$ cat src/rtl/bullet_ctrl_if.sv
// bullet_ctrl_if: raster/pixel bus between the video timing + map side (master) and bullet_ctrl (slave).
//   display_enable_i, hpos_i, vpos_i, frame_tick_i, all_hard_block_i : raster and map info into the bullet
//   bullet_collide_o, bullet_enable_o, bullet_{blue,green,red}_o      : bullet pixel results out
interface bullet_ctrl_if #(parameter int COLOR_BITS = 24);
  logic                    display_enable_i;
  logic [9:0]              hpos_i;
  logic [9:0]              vpos_i;
  logic                    frame_tick_i;
  logic                    all_hard_block_i;
  logic                    bullet_collide_o;
  logic                    bullet_enable_o;
  logic [COLOR_BITS/3-1:0] bullet_blue_o;
  logic [COLOR_BITS/3-1:0] bullet_green_o;
  logic [COLOR_BITS/3-1:0] bullet_red_o;
  modport master (
    output display_enable_i, hpos_i, vpos_i, frame_tick_i, all_hard_block_i,
    input  bullet_collide_o, bullet_enable_o, bullet_blue_o, bullet_green_o, bullet_red_o
  );
  modport slave (
    input  display_enable_i, hpos_i, vpos_i, frame_tick_i, all_hard_block_i,
    output bullet_collide_o, bullet_enable_o, bullet_blue_o, bullet_green_o, bullet_red_o
  );
endinterface

$ cat src/rtl/bullet_ctrl.sv
// bullet_ctrl: single tank bullet FSM (fire, fly, hit-detect, brick erase pulse, optional explosion via BULLET_EXPLODE_EN).
//   clk_i, reset_i (sync, active-high) ; fire_i, dir_i, tank_x_i, tank_y_i : player/tank inputs
//   bullet_active_o : bullet in FLY or HIT ; bus (bullet_ctrl_if.slave) : raster in, pixel/collide out
module bullet_ctrl #(
  parameter int COLOR_BITS  = 24,
  parameter int BULLET_SIZE = 4,
  parameter int SPEED       = 4
) (
  input  logic       clk_i,
  input  logic       reset_i,
  input  logic       fire_i,
  input  logic [1:0] dir_i,
  input  logic [9:0] tank_x_i,
  input  logic [9:0] tank_y_i,
  output logic       bullet_active_o,
  bullet_ctrl_if.slave bus
);
  typedef enum logic [1:0] {IDLE, FLY, HIT, EXPLODE} state_t;
  state_t     r_state, w_state_n;
  logic [9:0] r_bx, r_by, w_bx_n, w_by_n;
  logic [1:0] r_bdir, w_bdir_n;
  logic       r_hit, w_hit_n;
  logic       w_in_box, w_hit, w_off, w_draw;
  logic [9:0] w_bx_end, w_by_end, w_bx_mv, w_by_mv;
  assign w_bx_end = r_bx + 10'(BULLET_SIZE);
  assign w_by_end = r_by + 10'(BULLET_SIZE);
  assign w_in_box = bus.hpos_i >= r_bx && bus.hpos_i < w_bx_end && bus.vpos_i >= r_by && bus.vpos_i < w_by_end;
  assign w_hit    = r_hit | (r_state == FLY && bus.display_enable_i && w_in_box && bus.all_hard_block_i);
  // exit when the step would leave the 640x480 visible area
  assign w_off = r_bdir == 2'b00 ? r_by < 10'(SPEED) :
                 r_bdir == 2'b01 ? {1'b0, r_bx} + 11'(SPEED + BULLET_SIZE) > 11'd640 :
                 r_bdir == 2'b10 ? {1'b0, r_by} + 11'(SPEED + BULLET_SIZE) > 11'd480 :
                                   r_bx < 10'(SPEED);
  assign w_bx_mv = r_bdir == 2'b01 ? r_bx + 10'(SPEED) : r_bdir == 2'b11 ? r_bx - 10'(SPEED) : r_bx;
  assign w_by_mv = r_bdir == 2'b10 ? r_by + 10'(SPEED) : r_bdir == 2'b00 ? r_by - 10'(SPEED) : r_by;
`ifdef BULLET_EXPLODE_EN
  logic [2:0] r_cnt, w_cnt_n;
  logic       w_ex_box;
  logic [10:0] w_cx, w_cy;
  // 8x8 box centred on the bullet, offset by +4 on both sides so it never underflows near the edges
  assign w_cx     = {1'b0, r_bx} + 11'(BULLET_SIZE / 2);
  assign w_cy     = {1'b0, r_by} + 11'(BULLET_SIZE / 2);
  assign w_ex_box = {1'b0, bus.hpos_i} + 11'd4 >= w_cx && {1'b0, bus.hpos_i} + 11'd4 < w_cx + 11'd8 &&
                    {1'b0, bus.vpos_i} + 11'd4 >= w_cy && {1'b0, bus.vpos_i} + 11'd4 < w_cy + 11'd8;
  assign w_draw   = bus.display_enable_i && (r_state == EXPLODE ? w_ex_box : r_state == FLY && w_in_box);
  assign bus.bullet_blue_o  = (w_draw && r_state == FLY) ? '1 : '0;
  assign bus.bullet_green_o = (w_draw && r_state == FLY) ? '1 : '0;
`else
  assign w_draw   = bus.display_enable_i && r_state == FLY && w_in_box;
  assign bus.bullet_blue_o  = w_draw ? '1 : '0;
  assign bus.bullet_green_o = w_draw ? '1 : '0;
`endif
  assign bus.bullet_red_o     = w_draw ? '1 : '0;
  assign bus.bullet_enable_o  = w_draw;
  assign bus.bullet_collide_o = r_state == HIT && bus.display_enable_i && w_in_box;
  assign bullet_active_o      = r_state == FLY || r_state == HIT;
  always_comb begin
    w_state_n = r_state;
    w_bx_n    = r_bx;
    w_by_n    = r_by;
    w_bdir_n  = r_bdir;
    w_hit_n   = bus.frame_tick_i ? 1'b0 : w_hit;
`ifdef BULLET_EXPLODE_EN
    w_cnt_n   = r_cnt;
`endif
    if (bus.frame_tick_i)
      case (r_state)
        IDLE: if (fire_i) begin
          w_state_n = FLY;
          w_bx_n    = tank_x_i + 10'(16 - BULLET_SIZE / 2);
          w_by_n    = tank_y_i + 10'(16 - BULLET_SIZE / 2);
          w_bdir_n  = dir_i;
        end
        FLY: if (w_hit) w_state_n = HIT;
          else if (w_off) w_state_n = IDLE;
          else begin
            w_bx_n = w_bx_mv;
            w_by_n = w_by_mv;
          end
`ifdef BULLET_EXPLODE_EN
        HIT: begin
          w_state_n = EXPLODE;
          w_cnt_n   = 3'd7;
        end
        EXPLODE: begin
          w_state_n = r_cnt == 3'd0 ? IDLE : EXPLODE;
          w_cnt_n   = r_cnt == 3'd0 ? 3'd0 : r_cnt - 3'd1;
        end
`endif
        default: w_state_n = IDLE;
      endcase
  end
  always_ff @(posedge clk_i) begin
    if (reset_i) begin
      r_state <= IDLE;
      r_bx    <= '0;
      r_by    <= '0;
      r_bdir  <= '0;
      r_hit   <= 1'b0;
    end else begin
      r_state <= w_state_n;
      r_bx    <= w_bx_n;
      r_by    <= w_by_n;
      r_bdir  <= w_bdir_n;
      r_hit   <= w_hit_n;
    end
  end
`ifdef BULLET_EXPLODE_EN
  always_ff @(posedge clk_i) r_cnt <= reset_i ? 3'd0 : w_cnt_n;
`endif
endmodule

$ cat src/flat_wrapper.sv
// flat-port wrapper written by rule: the top's interface ports become plain ports
module bullet_ctrl_flat 
#(
  parameter int COLOR_BITS  = 24,
  parameter int BULLET_SIZE = 4,
  parameter int SPEED       = 4
)
  (clk_i, reset_i, fire_i, dir_i, tank_x_i, tank_y_i, bullet_active_o, bus_display_enable_i, bus_hpos_i, bus_vpos_i, bus_frame_tick_i, bus_all_hard_block_i, bus_bullet_collide_o, bus_bullet_enable_o, bus_bullet_blue_o, bus_bullet_green_o, bus_bullet_red_o);
  bullet_ctrl_if #(.COLOR_BITS(COLOR_BITS)) bus_i ();
  input  logic clk_i;
  input  logic reset_i;
  input  logic fire_i;
  input  logic [1:0] dir_i;
  input  logic [9:0] tank_x_i;
  input  logic [9:0] tank_y_i;
  output logic bullet_active_o;
  input wire logic [$bits(bus_i.display_enable_i)-1:0] bus_display_enable_i;
  input wire logic [$bits(bus_i.hpos_i)-1:0] bus_hpos_i;
  input wire logic [$bits(bus_i.vpos_i)-1:0] bus_vpos_i;
  input wire logic [$bits(bus_i.frame_tick_i)-1:0] bus_frame_tick_i;
  input wire logic [$bits(bus_i.all_hard_block_i)-1:0] bus_all_hard_block_i;
  output wire logic [$bits(bus_i.bullet_collide_o)-1:0] bus_bullet_collide_o;
  output wire logic [$bits(bus_i.bullet_enable_o)-1:0] bus_bullet_enable_o;
  output wire logic [$bits(bus_i.bullet_blue_o)-1:0] bus_bullet_blue_o;
  output wire logic [$bits(bus_i.bullet_green_o)-1:0] bus_bullet_green_o;
  output wire logic [$bits(bus_i.bullet_red_o)-1:0] bus_bullet_red_o;
  assign bus_i.display_enable_i = bus_display_enable_i;
  assign bus_i.hpos_i = bus_hpos_i;
  assign bus_i.vpos_i = bus_vpos_i;
  assign bus_i.frame_tick_i = bus_frame_tick_i;
  assign bus_i.all_hard_block_i = bus_all_hard_block_i;
  assign bus_bullet_collide_o = bus_i.bullet_collide_o;
  assign bus_bullet_enable_o = bus_i.bullet_enable_o;
  assign bus_bullet_blue_o = bus_i.bullet_blue_o;
  assign bus_bullet_green_o = bus_i.bullet_green_o;
  assign bus_bullet_red_o = bus_i.bullet_red_o;
  bullet_ctrl #(.COLOR_BITS(COLOR_BITS), .BULLET_SIZE(BULLET_SIZE), .SPEED(SPEED)) u_core (.clk_i(clk_i), .reset_i(reset_i), .fire_i(fire_i), .dir_i(dir_i), .tank_x_i(tank_x_i), .tank_y_i(tank_y_i), .bullet_active_o(bullet_active_o), .bus(bus_i));
endmodule
$ cat config.mk
export PLATFORM = ihp-sg13g2
export DESIGN_NAME = bullet_ctrl_flat
export DESIGN_NICKNAME = d
export VERILOG_FILES = /design/src/rtl/bullet_ctrl_if.sv /design/src/rtl/bullet_ctrl.sv /design/src/flat_wrapper.sv
export SDC_FILE = /design/constraint.sdc
export NUM_CORES = 1
export LEC_CHECK = 0
export BUFFER_PORTS_ARGS = -buffer_cell sg13g2_buf_2
export CORE_AREA = 22 22 122 125
export DETAILED_ROUTE_END_ITERATION = 6
export DIE_AREA = 0 0 144 147
export GPL_TIMING_DRIVEN = 0
export HOLD_SLACK_MARGIN = 0.05
export PLACE_DENSITY_LB_ADDON = 0.05
export SETUP_SLACK_MARGIN = 0.3
export SLEW_MARGIN = 20
export SYNTH_ARGS = -nofsm -noshare
export SYNTH_HDL_FRONTEND = slang
export SYNTH_SLANG_ARGS = --single-unit
$ cat constraint.sdc
create_clock -name clk_i -period 6 [get_ports clk_i]
set_clock_uncertainty 0.05 [all_clocks]
set_input_delay 0.6 -clock clk_i [delete_from_list [all_inputs] [get_ports clk_i]]
set_output_delay 0.6 -clock clk_i [all_outputs]
set_load 0.005 [all_outputs]
==> run metrics, run 1 <==
sequential fraction of the synthesis area=between 20% and 30%; vias in the first global route=roughly 4000; Slew HR=89.2%; wire length per cell=between 20 and 25 um; Sw Share=35.4%; DRT Wirelength=15200 um; minimum clock period=~3.1 ns; worst-path maximum fanout=8; Via Count=4080; synthesized cell area=approximately 6100 um^2; hold_ws=a little under 0.3 ns; share of total power in combinational logic=46.7%; postcts setup bufs=0; Final Power=between 0.0006 and 0.0007 W; Yosys reg bits=25; maximum vdd drop=about 0.00088 V; busiest grt layer=Metal2; Metal2 WL=between 7000 and 8000 um; post-synthesis instance total=approximately 540; fmax=~0.32 GHz; Max Cap Viol=0; clock transition at the registers of the reported paths=about 0.05 ns; Critical Path RT=roughly 5.4 ns; Starting Density=59.8%; Rows=27; # diodes=0; synthesized area per cell=~11 um^2; first-pass GRT wire length=between 20000 and 25000 um; antenna-violating nets left=0; total CTS buffers=5; internal power=between 0.0004 and 0.0005 W; period utilization=around half; post-route setup slack=about 3 ns; hold crit path type=reg2reg; grt ovf=0; Metal4 wire length=664 um; unrepaired setup endpoints after global routing=false; Clock Path Buffers=2; Metal3 wire length=around 7400 um; grt Metal2 use=around 23%; Post-DP HPWL=~13000 um; boundary pin count=75; ys flop type=dfrbpq_1; Slew @ Worst Pin=between 0.2 and 0.3 ns; synth unique cells=34; final count of negative-setup-slack endpoints=0; Seq pwr share=about two fifths; RePlAce Congestion=roughly 0.58; Metal3 global-route usage=16.5%; TritonRoute pass-1 iters=5; CP Class=reg2out; Power Dens Cells=between 80 and 90 nW/um^2; area grow syn2layout=17.8%; GR Util Metal4=0%; Pleak=between 200 and 250 nW; NetSw=around 0.00022 W; TritonCTS clock tree=built; post-cts resize count=0; DRC Markers=0; max-fanout violation count=0; Place WS=just over 3 ns; CP Capture Type=output pin; final hold violation count=0; share of cells above drive strength 1=about 14%; status=finished clean; Final Max Slew Viols=0; crit start category=flip-flop; htree depth=2; Core Util, Final=a little over two thirds; vias per cell=just over 6; CP arrival=~2.4 ns; Syn. warnings=1; Setup TNS Final=0 ns; most frequent cells in the layout=82 x buf_1, 72 x buf_2, 70 x o21ai_1, 61 x nand2_1, 44 x nor2_1; Die Area=21200 um^2; Chip Width=approximately 140 um; Clock power frac=between 10% and 20%; Root Driver=buf_4; die height=147 um; GRT Total Usage=under 10%; hold buffer count at CTS=0; initial antenna violation count=0; commonest non-fill, non-tap cell in the layout=buf_1; core area=around 10000 um^2; Port Buf Inserts=between 60 and 70; clk sinks=25; final net count=around 710; largest net degree at the start of global routing=9; Tapcells=0; DR iter-0 viols=242; Worst-Skew Late Latency=about 0.20 ns
-- synth_stat cells, types with 9 or more instances --
master / instances / share of area [%]
dfrbpq_1: 25 / 20
nand2_1: 61 / 7.3
nand3_1: 19 / 2.8
buf_1: 55 / 6.5
a221oi_1: 21 / 5.0
buf_8: 10 / 3.9
inv_1: 28 / 2.5
a21oi_1: 37 / 5.5
o21ai_1: 70 / 10
nor3_1: 22 / 3.3
and2_1: 10 / 1.5
xor2_1: 9 / 2.1
nor2_1: 44 / 5.2
xnor2_1: 13 / 3.1
nor2b_1: 23 / 3.4
nand2b_1: 14 / 2.1
-- routing by layer --
metal	part of all wire (%)	up-vias
Metal5	0	-
Metal4	4.4	0
Metal3	49	149
Metal2	47	1845
Metal1	-	2086
-- per-stage QoR --
step	std cells	cell area (um^2)
floorplan	560	6270
global placement	629	6890
detailed placement	656	7090
CTS	664	7180
global route	664	7180
finish	664	7180
-- worst paths after layout --
check,startpoint,to,slack (ns),cells past startpoint
hold / removal,u_core.r_by[0],u_core.r_by[0],0.29,2
hold reg to reg,u_core.r_by[0],u_core.r_by[0],0.29,2
setup / recovery,u_core.r_bx[3],bus_bullet_green_o[6],2.91,16
setup reg to reg,u_core.r_bx[3],u_core.r_bx[7],3.51,15
-- flip-flops by register name, indices dropped and copies added, names as in the netlist --
register,count
u_core.r_hit,1
u_core.r_by,10
u_core.r_bx,10
u_core.r_state,2
u_core.r_bdir,2
-- worst max-delay path, stage by stage (launching register included) --
cell      delay [ns]
dfrbpq_1        0.20
buf_8           0.08
buf_1           0.16
and4_1          0.22
buf_8           0.09
and3_1          0.14
buf_8           0.08
mux2_1          0.09
nand4_1         0.12
or4_1           0.25
nor3_1          0.12
nand3_1         0.13
nor2_1          0.07
buf_1           0.15
buf_1           0.16
buf_1           0.09
buf_2           0.08
-- kinds of logic after synthesis --
group                  after synthesis  share of synthesized area, %
AND/OR/NAND/NOR                    239                          34.7
flip-flops                          25                          20.1
buffers and inverters               96                          13.4
other                                1                         0.119
XOR/XNOR                            22                          5.24
AO/OA/AOI/OAI                      148                          25.0
multiplexers                         5                          1.49
-- cell type report --
class	count	area, um^2
Tie cell	25	181
Clock buffer	5	72.6
Timing Repair Buffer	96	822
Buffer	68	662
Clock inverter	3	16.3
Multi-Input combinational cell	414	4050
Fill cell	585	3010
Sequential cell	25	1220
Inverter	28	152
-- power groups by stage --
stage | registers [W] | clock network, W | logic, W
global route | 0.000262 | 0.0000804 | 0.000319
finish | 0.000261 | 0.0000729 | 0.000292
global placement | 0.000264 | 0 | 0.000266
CTS | 0.000261 | 0.0000746 | 0.000285
floorplan | 0.000262 | 0 | 0.000208
detailed placement | 0.000265 | 0 | 0.000283
Note: power is estimated with default switching activity, not from simulation.
==> inputs of run 2 (changes only) <==
--- a/config.mk
+++ b/config.mk
@@ -5,6 +5,7 @@
 export SDC_FILE = /design/constraint.sdc
 export NUM_CORES = 1
 export LEC_CHECK = 0
+export ABC_AREA = 1
 export BUFFER_PORTS_ARGS = -buffer_cell sg13g2_buf_2
 export CORE_AREA = 22 22 122 125
 export DETAILED_ROUTE_END_ITERATION = 6
==> constraint.sdc (replaced) <==
create_clock -name clk_i -period 2.91 [get_ports clk_i]
set_clock_uncertainty 0.05 [all_clocks]
set_input_delay 0.291 -clock clk_i [delete_from_list [all_inputs] [get_ports clk_i]]
set_output_delay 0.291 -clock clk_i [all_outputs]
set_load 0.005 [all_outputs]
==> run metrics, run 2 <==
status=finished clean; TritonCTS clock tree=built; Slew HR=86.2% (-3.0 points); Pleak=248 nW (+15%); CP Capture Type=flip-flop; synth unique cells=30 (-12%); post-synthesis instance total=530 (-1.1%); critical register-to-register path startpoint=u_core.r_bx[4]; Via Count=3539 (-13%); final instance area=6700 um^2 (-6.7%); most frequent cells in the layout=114 x nand2_1, 77 x buf_2, 68 x inv_1, 54 x nor2_1, 49 x buf_1; GR Util Metal4=0.600% (+0.60 points); Placed Instance Area=6590 um^2 (-7.1%); wire length per cell=20.1 um (-12%); synthesized area per cell=10.6 um^2 (-6.9%); RePlAce Congestion=0.493 (-14%); Buf/Inv on CP=5 (-3); DRC Markers=0 (unchanged); sequential fraction of the synthesis area=21.8% (+1.7 points); grt ovf=0 (unchanged); Slew @ Worst Pin=0.345 ns (+0.0741 ns); # diodes=0 (unchanged); vias per cell=5.39 (-12%); vias in the first global route=3450 (-13%); CP Class=reg2reg; unrepaired setup endpoints after global routing=false; maximum vdd drop=0.00356 V (+300%); core area=10200 um^2 (unchanged); worst-path maximum fanout=8 (unchanged); crit start category=flip-flop; largest net degree at the start of global routing=9 (unchanged); Rows=27 (unchanged); grt Metal2 use=24.1% (+0.95 points); hold crit path type=in2reg; Seq pwr share=49.5% (+7.8 points); DRT Wirelength=13200 um (-13%); share of cells above drive strength 1=24.4% (+9.9 points); final hold violation count=0 (unchanged); clock transition at the registers of the reported paths=0.06 ns (about the same); initial antenna violation count=0 (unchanged); GRT Total Usage=8.53% (-1.2 points); hold buffer count at CTS=0 (unchanged); Final Max Slew Viols=0 (unchanged); Metal2 WL=7500 um (+5.3%); Die Area=21200 um^2 (unchanged); Setup crit start=u_core.r_bx[4]; period utilization=between 80% and 90%; Top cell by count, worst path=nand2_1; NetSw=0.000319 W (+44%); Sw Share=30.5% (-4.9 points); synthesized cell area=5610 um^2 (-7.9%); Clock Path Buffers=2 (unchanged); TritonRoute pass-1 iters=4 (-1); Power Dens Cells=156 nW/um^2 (+79%); hold_ws=0.172 ns (-0.117 ns); share of total power in combinational logic=35.7% (-11 points); fill cell total of the finished layout=599 (+2.4%); die height=147 um (unchanged); most common cell in the synthesized netlist=nand2_1; DR iter-0 viols=178 (-26%); Yosys reg bits=25 (unchanged); total CTS buffers=5 (unchanged); first-pass GRT wire length=21000 um (-13%); Setup TNS Final=0 ns (unchanged); fmax=between 0.4 and 0.5 GHz; final net count=703 (-1.1%); ys flop type=dfrbpq_1; FF-to-FF End=u_core.r_by[9]; Port Buf Inserts=74 (+7.2%); antenna-violating nets left=0 (unchanged); CP max-delay cell=dfrbpq_1; Max Cap Viol=0 (unchanged); minimum clock period=about 2.4 ns; CP arrival=2.40 ns (-0.04 ns); Critical Path RT=2.95 ns (-2.40 ns); Clock power frac=14.8% (+3.2 points); Syn. warnings=1 (unchanged); boundary pin count=75 (unchanged); clk sinks=25 (unchanged); htree depth=2 (unchanged); Metal3 wire length=4960 um (-33%); busiest grt layer=Metal2; worst hold path cell count=2 (unchanged); crit-path leading delay family=simple AND/OR/NAND/NOR gates; Levels on crit path=21 (+5); top cell type's share of synthesized area=21.8% (+1.7 points); Area contributors post-synth=dfrbpq_1 22%, nand2_1 15%, nand2_2 7.6%; slowest cell delay on critical path=0.25 ns (about the same); Starting Density=55.1% (-4.7 points); max-fanout violation count=0 (unchanged); r2r setup slk=0.54 ns (-2.97 ns); area leader, netlist=dfrbpq_1; Chip Width=144 um (unchanged); Critical path destination=u_core.r_by[9]; Reg2Reg Depth=21 (+6); Metal3 global-route usage=11.4% (-5.1 points); commonest non-fill, non-tap cell in the layout=nand2_1; internal power=0.000725 W (+79%); top flop regs=u_core.r_bx: 10 flops, u_core.r_by: 10 flops; Tapcells=0 (unchanged); Root Driver=buf_4; final count of negative-setup-slack endpoints=0 (unchanged); Worst-Skew Late Latency=0.20 ns (about the same); area grow syn2layout=19.3%; Synth top cells by count=114 x nand2_1, 65 x inv_1, 54 x nor2_1; Post-DP HPWL=11200 um (-11%); Metal4 wire length=758 um (+14%); CP Cell Sequence=inv_1, nor2_2, nand4_1, nand2_1, nand2_1, nand2_2, nand2_1, nor2_1, nand2_1, nand2_1, nor2_2, nand4_1, nand2_2, nand2_2, buf_8, buf_1, buf_4, buf_1, nand4_1, nand2_1, nor2b_2
-- run 2: final cells by class --
class	count	area (um^2)	share of cell area, %
inverters	67	368	5.50
multi-input cells	396	3610	53.9
clock buffers	5	72.6	1.08
tie cells	25	181	2.71
flip-flops and latches	25	1220	18.3
plain buffers	41	405	6.04
clock inverters	3	16.3	0.244
repair buffers	94	816	12.2
-- run 2: per-stage QoR --
step / instances / setup slack, ns / util (%) / total power (W)
after global placement: 628 / 0.611 / 63.4 / 0.000877
after floorplan: 554 / 0.918 / - / 0.000792
after global routing: 656 / 0.315 / 65.7 / 0.00110
final: 656 / 0.544 / 65.7 / 0.00104
after detailed placement: 646 / 0.548 / 64.7 / 0.000893
after CTS: 654 / 0.523 / 65.5 / 0.00104
-- run 2: cell families after synthesis --
| logic type | after synthesis | share of synthesized area (%) |
|---|---|---|
| simple gates | 308 | 48.1 |
| buf+inv | 108 | 13.8 |
| xor+xnor | 12 | 3.10 |
| other cells | 1 | 0.129 |
| flops | 25 | 21.8 |
| compound gates | 76 | 13.1 |
-- run 2: power by group through the flow --
stage / Clock [W] / Combinational, W / Sequential [W]
2_1_floorplan: 0 / 0.000272 / 0.000520
3_3_place_gp: 0 / 0.000354 / 0.000523
3_5_place_dp: 0 / 0.000369 / 0.000524
4_1_cts: 0.000156 / 0.000370 / 0.000517
5_1_grt: 0.000166 / 0.000418 / 0.000519
6_report: 0.000154 / 0.000373 / 0.000517
-- run 2: repair_timing --
item | 4_1_cts | 5_1_grt
setup buffers | 0 | 2
endpoints found under the setup margin | 0 | 7
resized for setup | 0 | 1
-- run 2: how the worst min path moves through the flow --
stage                              start  slack, ns           endpoint
after global routing             reset_i       0.16  u_core.r_state[0]
after detailed placement  u_core.r_bx[0]       0.26     u_core.r_bx[0]
after CTS                        reset_i       0.16  u_core.r_state[0]
final                            reset_i       0.17  u_core.r_state[0]
after global placement    u_core.r_bx[0]       0.25     u_core.r_bx[0]
after floorplan           u_core.r_bx[0]       0.23     u_core.r_bx[0]
-- run 2: layer usage --
metal	vias up	part of all wire, %
Metal5	-	0
Metal4	0	5.7
Metal3	110	38
Metal2	1508	57
Metal1	1921	-
==> inputs of run 3 (changes only) <==
--- a/config.mk
+++ b/config.mk
@@ -5,11 +5,11 @@
 export SDC_FILE = /design/constraint.sdc
 export NUM_CORES = 1
 export LEC_CHECK = 0
-export ABC_AREA = 1
+export ABC_AREA = 0
 export BUFFER_PORTS_ARGS = -buffer_cell sg13g2_buf_2
-export CORE_AREA = 22 22 122 125
+export CORE_AREA = 22 22 131 134
 export DETAILED_ROUTE_END_ITERATION = 6
-export DIE_AREA = 0 0 144 147
+export DIE_AREA = 0 0 153 156
 export GPL_TIMING_DRIVEN = 0
 export HOLD_SLACK_MARGIN = 0.05
 export PLACE_DENSITY_LB_ADDON = 0.05
==> constraint.sdc (replaced) <==
create_clock -name clk_i -period 2.1 [get_ports clk_i]
set_clock_uncertainty 0.05 [all_clocks]
set_input_delay 0.21 -clock clk_i [delete_from_list [all_inputs] [get_ports clk_i]]
set_output_delay 0.21 -clock clk_i [all_outputs]
set_load 0.005 [all_outputs]
==> run metrics, run 3 (synthesis gave the netlist of run 1 again) <==
Setup crit start=u_core.r_bx[3]; post-placement cell count=656 (+1.5%); Metal4 wire length=856 um (+13%); largest net degree at the start of global routing=9 (unchanged); DRC Markers=0 (unchanged); Tapcells=0 (unchanged); final hold violation count=0 (unchanged); critical register-to-register path startpoint=u_core.r_bx[3]; final net count=730 (+3.8%); worst-path maximum fanout=4 (-4); Clock Path Buffers=2 (unchanged); Slew HR=88.8% (+2.6 points); total CTS buffers=5 (unchanged); CP Class=reg2out; fill cell total of the finished layout=656 (+9.5%); Port Buf Inserts=69 (-6.8%); most frequent cells in the layout=84 x buf_1, 75 x buf_2, 70 x o21ai_1, 61 x nand2_1, 41 x nor2_1; Final Non-Filler Cells=683 (+4.1%); Metal3 wire length=7840 um (+58%); Starting Density=51.3% (-3.8 points); Post-DP HPWL=12700 um (+13%); antenna-violating nets left=0 (unchanged); max-fanout violation count=0 (unchanged); # diodes=0 (unchanged); Worst-Skew Late Latency=0.20 ns (about the same); TritonCTS clock tree=built; DRT Wirelength=15800 um (+20%); top flop regs=u_core.r_bx: 10 flops, u_core.r_by: 10 flops; Max Cap Viol=0 (unchanged); Chip Width=153 um (+6.3%); wire length per cell=23.2 um (+15%); die height=156 um (+6.1%); htree depth=2 (unchanged); CP Capture Type=output pin; Core Util, Final=65.2% (-0.48 points); minimum clock period=between 2 and 2.5 ns; Pleak=307 nW (+24%); vias per cell=6.15 (+14%); Metal2 WL=7110 um (-5.2%); clock transition at the registers of the reported paths=0.05 ns (about the same); hold crit path type=in2reg; DR iter-0 viols=288 (+62%); boundary pin count=75 (unchanged); Root Driver=buf_4; Power Dens Cells=238 nW/um^2 (+53%); Slew @ Worst Pin=0.281 ns (-0.0641 ns); core area=11900 um^2 (+17%); first-pass GRT wire length=24800 um (+18%); maximum vdd drop=0.00563 V (+58%); initial antenna violation count=0 (unchanged); grt ovf=0 (unchanged); CP arrival=2.02 ns (-0.38 ns); share of cells above drive strength 1=19.0% (-5.4 points); RePlAce Congestion=0.582 (+18%); unrepaired setup endpoints after global routing=true; Via Count=4198 (+19%); failing checks=negative setup slack; GRT Total Usage=8.84% (+0.31 points); clk sinks=25 (unchanged); Die Area=23900 um^2 (+13%); Reg2Reg Depth=16 (-24%); TritonRoute pass-1 iters=4 (unchanged); commonest non-fill, non-tap cell in the layout=buf_1; fmax=between 0.4 and 0.5 GHz; crit start category=flip-flop; final count of negative-setup-slack endpoints=44 (+44); area grow syn2layout=27.3%; post-route setup slack=-0.182 ns (-0.726 ns); r2r setup slk=-0.08 ns (-0.62 ns); Critical Path RT=1.84 ns (-1.11 ns); vias in the first global route=4160 (+21%); Critical path destination=bus_bullet_collide_o; Rows=29 (+7.4%); FF-to-FF End=u_core.r_by[8]; period utilization=109%; status=finished with violations; Final Power=0.00185 W (+77%); Final Max Slew Viols=0 (unchanged)
[run 3: cell types whose count changed in the layout (fill, tap and decap cells not counted), sizes merged, moves of 11 or more]
cell,before,now
a22oi,19,8
nor2,63,44
o21ai,18,70
buf,140,188
a221oi,1,21
nor3,10,23
inv,70,31
nand4,21,8
nand2,153,63
[run 3: how the worst min path moves through the flow]
stage	to	start	cells after the start
4_1_cts	u_core.r_hit	bus_frame_tick_i	2
5_1_grt	u_core.r_hit	bus_frame_tick_i	2
3_5_place_dp	u_core.r_bx[0]	u_core.r_bx[0]	2
2_1_floorplan	u_core.r_hit	bus_frame_tick_i	1
6_report	u_core.r_hit	bus_frame_tick_i	2
3_3_place_gp	u_core.r_bx[1]	u_core.r_bx[1]	2
[run 3: timing repair]
item / 4_1_cts / 5_1_grt
hold buffers: 0 / 0
pin swaps: 20 / 9
gates cloned: 0 / 0
gates resized for setup: 38 / 13
endpoints found under the setup margin: 45 / 45
setup buffers: 14 / 5
[run 3: final cells by class]
class	count	area, um^2	share of cell area (%)
Sequential cell	25	1230	15.8
Multi-Input combinational cell	414	4120	53.1
Timing Repair Buffer	115	1320	17.0
Inverter	28	154	1.99
Buffer	68	662	8.54
Clock inverter	3	16.3	0.211
Clock buffer	5	72.6	0.936
Tie cell	25	181	2.34
[run 3: critical path, cell delays in order (launching register included)]
cell and delay [ns]:
dfrbpq_1 0.20, buf_8 0.08, buf_16 0.06, and4_1 0.15, buf_8 0.08, and3_1 0.12
buf_8 0.08, mux2_1 0.10, nand4_1 0.09, or4_1 0.22, nor3_2 0.07, nand3_1 0.13
buf_1 0.10, buf_1 0.06, buf_1 0.06, buf_2 0.08, nor2_2 0.05, buf_2 0.09
[run 3: report_power, final]
group / internal, W / total, W / switching [W]
Sequential: 0.000728 / 0.000748 / 0.0000205
Combinational: 0.000374 / 0.000893 / 0.000519
Clock: 0.0000926 / 0.000209 / 0.000116
[run 3: layer usage]
layer	global-route usage, %	up-vias	part of all wire, %
Metal5	0	-	0.057
Metal4	0.197	3	5.4
Metal3	15.5	173	50
Metal2	20.2	1900	45
Metal1	-	2122	-
[run 3: metrics by stage]
stage | setup slack (ns) | area [um^2] | TNS (ns) | hold WS (ns)
CTS | -0.152 | 7580 | -3.60 | 0.0773
global placement | -0.0105 | 6910 | -0.202 | 0.273
floorplan | 0.186 | 6280 | 0 | 0.219
finish | -0.182 | 7760 | -4.73 | 0.0849
detailed placement | -0.318 | 7100 | -6.72 | 0.279
global route | -0.309 | 7760 | -9.78 | 0.0656
